==> src/rtl/fma_dot_sequencer.sv <==
// Dot-product sequencer for one shared BF16xBF16+FP32 FMA unit.
// Streams A/B pairs, keeps one FMA op in flight, accumulates in FP32.
module fma_dot_sequencer #(
   parameter int WIDTH   = 16,
   parameter int CWIDTH  = 32,
   parameter int LEN_W   = 8,
   parameter int TO_W    = 6,
   parameter int TIMEOUT = 40
) (
   input  logic              clk,
   input  logic              rst_n,
   input  logic              start,
   input  logic              abort,
   input  logic [LEN_W-1:0]  len,
   input  logic [CWIDTH-1:0] init_c,
   input  logic              op_valid,
   output logic              op_ready,
   input  logic [WIDTH-1:0]  op_a,
   input  logic [WIDTH-1:0]  op_b,
   output logic              fma_req,
   output logic [WIDTH-1:0]  fma_a,
   output logic [WIDTH-1:0]  fma_b,
   output logic [CWIDTH-1:0] fma_c,
   input  logic              fma_res_valid,
   input  logic [CWIDTH-1:0] fma_res,
   output logic              busy,
   output logic              done,
   output logic [CWIDTH-1:0] acc_out,
   output logic              err
);

   localparam logic [2:0] S_IDLE  = 3'd0;
   localparam logic [2:0] S_FETCH = 3'd1;
   localparam logic [2:0] S_ISSUE = 3'd2;
   localparam logic [2:0] S_WAIT  = 3'd3;
   localparam logic [2:0] S_DONE  = 3'd4;

   logic [2:0]        state_q, state_d;
   logic [LEN_W-1:0]  len_q, len_d;
   logic [LEN_W-1:0]  cnt_q, cnt_d;
   logic [TO_W-1:0]   timer_q, timer_d;
   logic [CWIDTH-1:0] acc_q, acc_d;
   logic [CWIDTH-1:0] acc_out_q, acc_out_d;
   logic [WIDTH-1:0]  fma_a_q, fma_a_d;
   logic [WIDTH-1:0]  fma_b_q, fma_b_d;
   logic [CWIDTH-1:0] fma_c_q, fma_c_d;
   logic              done_q, done_d;
   logic              err_q, err_d;
   logic [LEN_W-1:0]  cnt_inc;

   assign cnt_inc  = cnt_q + LEN_W'(1);
   assign op_ready = (state_q == S_FETCH) & ~abort;
   assign fma_req  = (state_q == S_ISSUE) & ~abort;
   assign busy     = (state_q == S_FETCH) | (state_q == S_ISSUE) |
                     (state_q == S_WAIT);
   assign fma_a    = fma_a_q;
   assign fma_b    = fma_b_q;
   assign fma_c    = fma_c_q;
   assign done     = done_q;
   assign acc_out  = acc_out_q;
   assign err      = err_q;

   // Next-state logic; abort overrides everything and holds all state.
   always_comb begin
      state_d   = state_q;
      len_d     = len_q;
      cnt_d     = cnt_q;
      timer_d   = timer_q;
      acc_d     = acc_q;
      acc_out_d = acc_out_q;
      fma_a_d   = fma_a_q;
      fma_b_d   = fma_b_q;
      fma_c_d   = fma_c_q;
      done_d    = 1'b0;
      err_d     = err_q;
      if (abort) begin
         state_d = S_IDLE;
      end else begin
         case (state_q)
            S_IDLE: begin
               if (start) begin
                  if (len != '0) begin
                     len_d   = len;
                     acc_d   = init_c;
                     cnt_d   = '0;
                     err_d   = 1'b0;
                     state_d = S_FETCH;
                  end else begin
                     acc_out_d = init_c;
                     done_d    = 1'b1;
                  end
               end
            end
            S_FETCH: begin
               if (op_valid) begin
                  fma_a_d = op_a;
                  fma_b_d = op_b;
                  fma_c_d = acc_q;
                  state_d = S_ISSUE;
               end
            end
            S_ISSUE: begin
               timer_d = '0;
               state_d = S_WAIT;
            end
            S_WAIT: begin
               timer_d = timer_q + TO_W'(1);
               if (fma_res_valid) begin
                  acc_d   = fma_res;
                  cnt_d   = cnt_inc;
                  state_d = (cnt_inc == len_q) ? S_DONE : S_FETCH;
               end else if (timer_q == TO_W'(TIMEOUT - 1)) begin
                  err_d   = 1'b1;
                  state_d = S_DONE;
               end
            end
            S_DONE: begin
               acc_out_d = acc_q;
               done_d    = 1'b1;
               state_d   = S_IDLE;
            end
            default: state_d = S_IDLE;
         endcase
      end
   end

   // State and datapath registers.
   always_ff @(posedge clk or negedge rst_n) begin
      if (!rst_n) begin
         state_q   <= S_IDLE;
         len_q     <= '0;
         cnt_q     <= '0;
         timer_q   <= '0;
         acc_q     <= '0;
         acc_out_q <= '0;
         fma_a_q   <= '0;
         fma_b_q   <= '0;
         fma_c_q   <= '0;
         done_q    <= 1'b0;
         err_q     <= 1'b0;
      end else begin
         state_q   <= state_d;
         len_q     <= len_d;
         cnt_q     <= cnt_d;
         timer_q   <= timer_d;
         acc_q     <= acc_d;
         acc_out_q <= acc_out_d;
         fma_a_q   <= fma_a_d;
         fma_b_q   <= fma_b_d;
         fma_c_q   <= fma_c_d;
         done_q    <= done_d;
         err_q     <= err_d;
      end
   end

endmodule

==> config.mk <==
export PLATFORM = asap7
export DESIGN_NAME = fma_dot_sequencer
export DESIGN_NICKNAME = d
export VERILOG_FILES = /design/src/rtl/fma_dot_sequencer.sv
export SDC_FILE = /design/constraint.sdc
export NUM_CORES = 1
export LEC_CHECK = 0
export BUFFER_PORTS_ARGS = -buffer_cell BUFx2_ASAP7_75t_R
export CAP_MARGIN = 20
export CELL_PAD_IN_SITES_DETAIL_PLACEMENT = 1
export CELL_PAD_IN_SITES_GLOBAL_PLACEMENT = 1
export CORE_MARGIN = 2
export CORE_UTILIZATION = 43
export CORNER = TC
export DETAILED_ROUTE_END_ITERATION = 8
export PLACE_DENSITY_LB_ADDON = 0.1
export SLEW_MARGIN = 40
export SYNTH_ARGS = -nofsm -noshare
export SYNTH_HDL_FRONTEND = slang
export SYNTH_SLANG_ARGS = --single-unit
==> constraint.sdc <==
# times in ps, capacitances in fF
create_clock -name clk -period 390 [get_ports clk]
set_input_delay 78 -clock clk [delete_from_list [all_inputs] [get_ports clk]]
set_output_delay 78 -clock clk [all_outputs]
set_load 1 [all_outputs]
; ---- Word-level counts from Yosys, hierarchy flattened
; Index checks and enable logic that the tools add are counted.
[word_totals]
ff_bits = 155
latchBits = 0
mem_bits_rw = 0
romBits = 0
inputBits = 110
n_memories = 0
[classes]
n_addsub = 2
mul = 0
n_div = 0
order_cmp = 0
n_eq_ne = 16
n_shift = 0
muxes = 29
n_bitwise = 5
n_reduce_logical = 12
[ops]
columns = operator, n
row1 = 32-bit two-way mux, 5
row2 = 32-bit case mux with 2 select lines, 2
row3 = 8-bit two-way mux, 3
row4 = 3-bit two-way mux, 7
row5 = 8-bit case mux with 2 select lines, 1
row6 = 3-bit case mux with 4 select lines, 1
row7 = 6-bit case mux with 2 select lines, 1
row8 = 4-bit AND reduction, 3
row9 = "2-bit inequality test, second input constant", 5
row10 = "3-bit inequality test, second input constant", 3
row11 = "8-bit by 1-bit adder with 8-bit output, second input constant", 1
row12 = 8-bit equality test, 1
row13 = 8-bit nonzero test, 1
row14 = 1-bit two-way mux, 7
row15 = "6-bit by 1-bit adder with 6-bit output, second input constant", 1
row16 = "3-bit by 2-bit equality test with 1-bit output, second input constant", 2
row17 = "6-bit equality test, second input constant", 1
row18 = 6-bit AND reduction, 1
row19 = 2-bit nonzero test, 3
row20 = 5-bit AND reduction, 1
row21 = "4-bit by 3-bit inequality test with 1-bit output, second input constant", 1
row22 = 1-bit case mux with 2 select lines, 2
row23 = "3-bit by 1-bit equality test with 1-bit output, second input constant", 1
row24 = "3-bit equality test, second input constant", 1
row25 = other kinds (7), 9

; ---- Logic depth before layout (Yosys ltp)
[depth]
word_depth = 6
mapped_depth = 9
ltp_nobuf = 7

; ---- Least setup slack after synthesis
; No wires, ideal clock.
[synth_path]
kind = input to register
from = input len[5]
to = register cnt_q[4]
setup_time_ps = 18.9
t_arrival_ps = 310.2
t_required_ps = 371.1
path_slack_ps = 60.9
cell_stages = 7
n_path_buf = 1
path_cell_list = OR4x1 OR5x1 AO32x1 NAND2x1 BUFx3 AO21x1 OA21x2
[synth_via]
elab_chain_cells = 3
[synth_rtl]
columns = item, line
row1 = "start, declared", 14  ; input logic [LEN_W-1:0] len,
row2 = 8-bit nonzero test, 82  ; if (len != '0) begin
row3 = 2-bit inequality test (no line), n/a
row4 = 5-bit AND reduction (no line), n/a
row5 = "end signal, assigned", 144  ; cnt_q <= cnt_d;
row6 = "end, declared", 40  ; logic [LEN_W-1:0] cnt_q, cnt_d;
; Every way passes these cells.
; A chain may end at the register's enable or synchronous reset.

; ---- Worst setup path in the final report
[layout_path]
from = register state_q[2]
to = output fma_req
[layout_via]
elab_chain_cells = 2
[layout_rtl]
columns = item, line
row1 = "start, declared", 38  ; logic [2:0] state_q, state_d;
row2 = "start signal, assigned", 142  ; state_q <= state_d;
row3 = 3-bit by 2-bit equality test with 1-bit output, 53  ; assign fma_req = (state_q == S_ISSUE) & ~abort;
row4 = 1-bit AND, 53
row5 = "end, declared", 20  ; output logic fma_req,
; Every way passes these cells.

==> summary.md <==
| Metric | Value |
|---|---|
| Hold Crit Class | in2reg |
| Row cnt | 59 |
| Iteration-0 DRC Markers | 227 |
| Synthesized area per cell | 0.142 sq um |
| CP max stage cell | DFFASRHQNx1 |
| Crit-path cells | INVx1 -> OR3x1 -> NOR2x1 -> BUFx2 |
| # H-tree levels | 4 |
| Worst setup SP type | flop |
| Cell Area, Synth | 115 sq um |
| Nets | 1273 |
| Leak | 106 nW |
| Ys async rst share | 1.00 |
| Antenna cell count | 0 |
| Status | finished, final reports clean |
| Yosys warnings | 1 |
| WS Path Type | reg2out |
| Routability cong. | 0.541 |
| Max Cap Viol | 0 |
| Most common cell after layout, fill and taps aside | BUFx2 |
| TritonCTS clock tree | done |
| RSZ-0062 raised after global routing | false |
| Pwr Density | 14100 mW/mm^2 |
| Commonest non-fill, non-tap cells in the layout | BUFx2, DFFASRHQNx1, TIEHIx1 |
| GRT overflow | 0 |
| Min Tclk post-route | 362 ps |
| Critical Path RT | 312 ps |
| Clock-pin slew on the worst setup and hold paths | 18 ps |
| Slew @ Worst Pin | 148 ps |
| Routed wire length | 2.92 mm |
| Setup TNS | 0 ps |
| WL M4 | 271 microns |
| Peak supply drop | 5.06 mV |
| Filler cells | 1920 |
| PnR Total Power | 2.03 mW |
| Die height | 20.3 microns |
| Worst Path Max Fanout | 9 |
| Post-route ant nets | 0 |
| I/O pin count | 211 |
| Clock skew | 6.18 ps |
| Relative slew slack | 0.538 |
| Sequential cell area fraction in the yosys report | 0.512 |
| Wirelength per Cell | 2.25 microns |
| Clk Latency, worst-skew pair | 87 ps |
| Final hold violation count | 0 |
| P&R area growth vs syn | 25.2% |
| Largest net degree at the start of global routing | 56 |
| Bufs on Longest Clock Path | 2 |
| Setup crit end kind | output port |
| Final period utilization | 0.928 |
| Share of layout cells above drive strength 1 | 0.362 |
| Resize count post-CTS | 0 |
| 1st-pass router iterations | 4 |
| Worst path max stage delay | 78 ps |
| HPWL Detailed | 2.18 mm |
| First-pass GRT wire length | 4.48 mm |
| Vias per std cell | 6.65 |
| Die area | 414 sq um |
| M3 Routed Length | 1.33 mm |
| M2 wire length | 1.10 mm |
| CP arrival | 284 ps |
| Initial Util | 0.444 |
| Endpoints failing setup | 0 |
| Vias | 8606 |
| Synth unique cells | 31 |
| Chip Width | 20.3 microns |
| I/O Buffers | 210 |
| Clock Sinks | 155 |
| Fin. max-slew vios | 0 |
| # DRC | 0 |
| F_max | 2.76 GHz |
| Number of global-route vias before repair | 8118 |
| Root Buffer | BUFx4 |
| Top FF cell, synth | DFFASRHQNx1 |
| Seq cells post-synth | 155 |
| Core area | 259 sq um |
| Post-Synthesis Cells | 811 |
| Num CTS Buffers | 17 |
| Gr usage total | 0.0847 |
where the power goes:
group          internal [mW]  leakage [nW]  switching, mW
sequential             0.743          28.2          0.136
clock                  0.217          6.94          0.198
combinational          0.398          71.3          0.341
registers in the layout (all words and copies together) (netlist names):
register and flops:
fma_a 16, cnt_q 8, fma_b 16, acc_q 32, len_q 8, timer_q 6
done 1, err 1, state_q 3, fma_c 32, acc_out 32
cells by family after synthesis:
group	after synthesis	share of synthesized area
simple gates	232	0.180
xor+xnor	8	0.0112
other cells	1	0.000381
compound gates	241	0.214
buf+inv	174	0.0828
flops	155	0.512
per-stage QoR:
stage	cells	hold WS, ps	area (sq um)	util	setup WS, ps
after floorplan	965	56.0	122	-	60.9
after CTS	1292	7.50	144	0.555	10.8
final	1294	8.02	144	0.555	27.9
after detailed placement	1260	58.3	139	0.535	21.6
after global routing	1294	3.66	144	0.555	11.6
after global placement	1260	58.0	139	0.535	24.9
final cells by class:
class	instances	area, sq um	area share
multi-input cells	481	46.5	0.324
tie cells	155	6.78	0.0471
flip-flops and latches	155	58.8	0.409
well taps	118	3.44	0.0239
repair buffers	233	17.9	0.124
inverters	120	5.31	0.0369
clock inverters	11	1.27	0.00882
clock buffers	21	3.86	0.0269
path summary, 6_finish.rpt:
path                                    startpoint                      end  slack, ps  cells after the start
min in group asynchronous                    rst_n    fma_c[10]$_DFFE_PN0P_         14                      1
min                                  fma_res_valid   state_q[2]$_DFFE_PN0P_          8                      2
max in group asynchronous                    rst_n     fma_b[4]$_DFFE_PN0P_        258                      2
max                         state_q[2]$_DFFE_PN0P_                  fma_req         28                      4
max reg2reg                 state_q[1]$_DFFE_PN0P_    fma_c[18]$_DFFE_PN0P_         60                      5
min reg2reg                acc_out[20]$_DFFE_PN0P_  acc_out[20]$_DFFE_PN0P_         57                      1
cells in the mapped netlist (2+ instances only):
cell,count,area (sq um)
NOR2x1,12,1.05
DFFASRHQNx1,155,58.8
NAND2x1,104,9.10
OR4x1,5,0.510
NOR3x1,2,0.321
AND3x1,49,4.29
AND2x2,38,3.32
BUFx4f,2,0.233
BUFx6f,2,0.292
XOR2x2,2,0.321
OR3x1,10,0.875
AO21x1,87,7.61
OA21x2,74,7.55
AOI21x1,36,4.20
OR5x1,3,0.350
BUFx2,48,3.50
INVx1,118,5.16
AO32x1,4,0.467
OAI21x1,5,0.583
BUFx3,2,0.175
OA211x2,32,3.73
XNOR2x2,6,0.962
OR2x2,7,0.612
critical path: cells and delay by family, from the launching register on:
family	cells	cell delay (ps)
AND/OR/NAND/NOR	2	73
flip-flops	1	78
buffers and inverters	2	46
layer usage:
layer,vias up,global-route usage
M5,2,0.0379
M4,150,0.0324
M3,457,0.159
M6,0,0
M1,3186,-
M7,-,0
M2,4811,0.189
repair_timing:
action,CTS,global route
setup endpoints to repair,0,1
setup buffers,0,2
hold buffers,0,0
(Power assumes the default switching activity.)
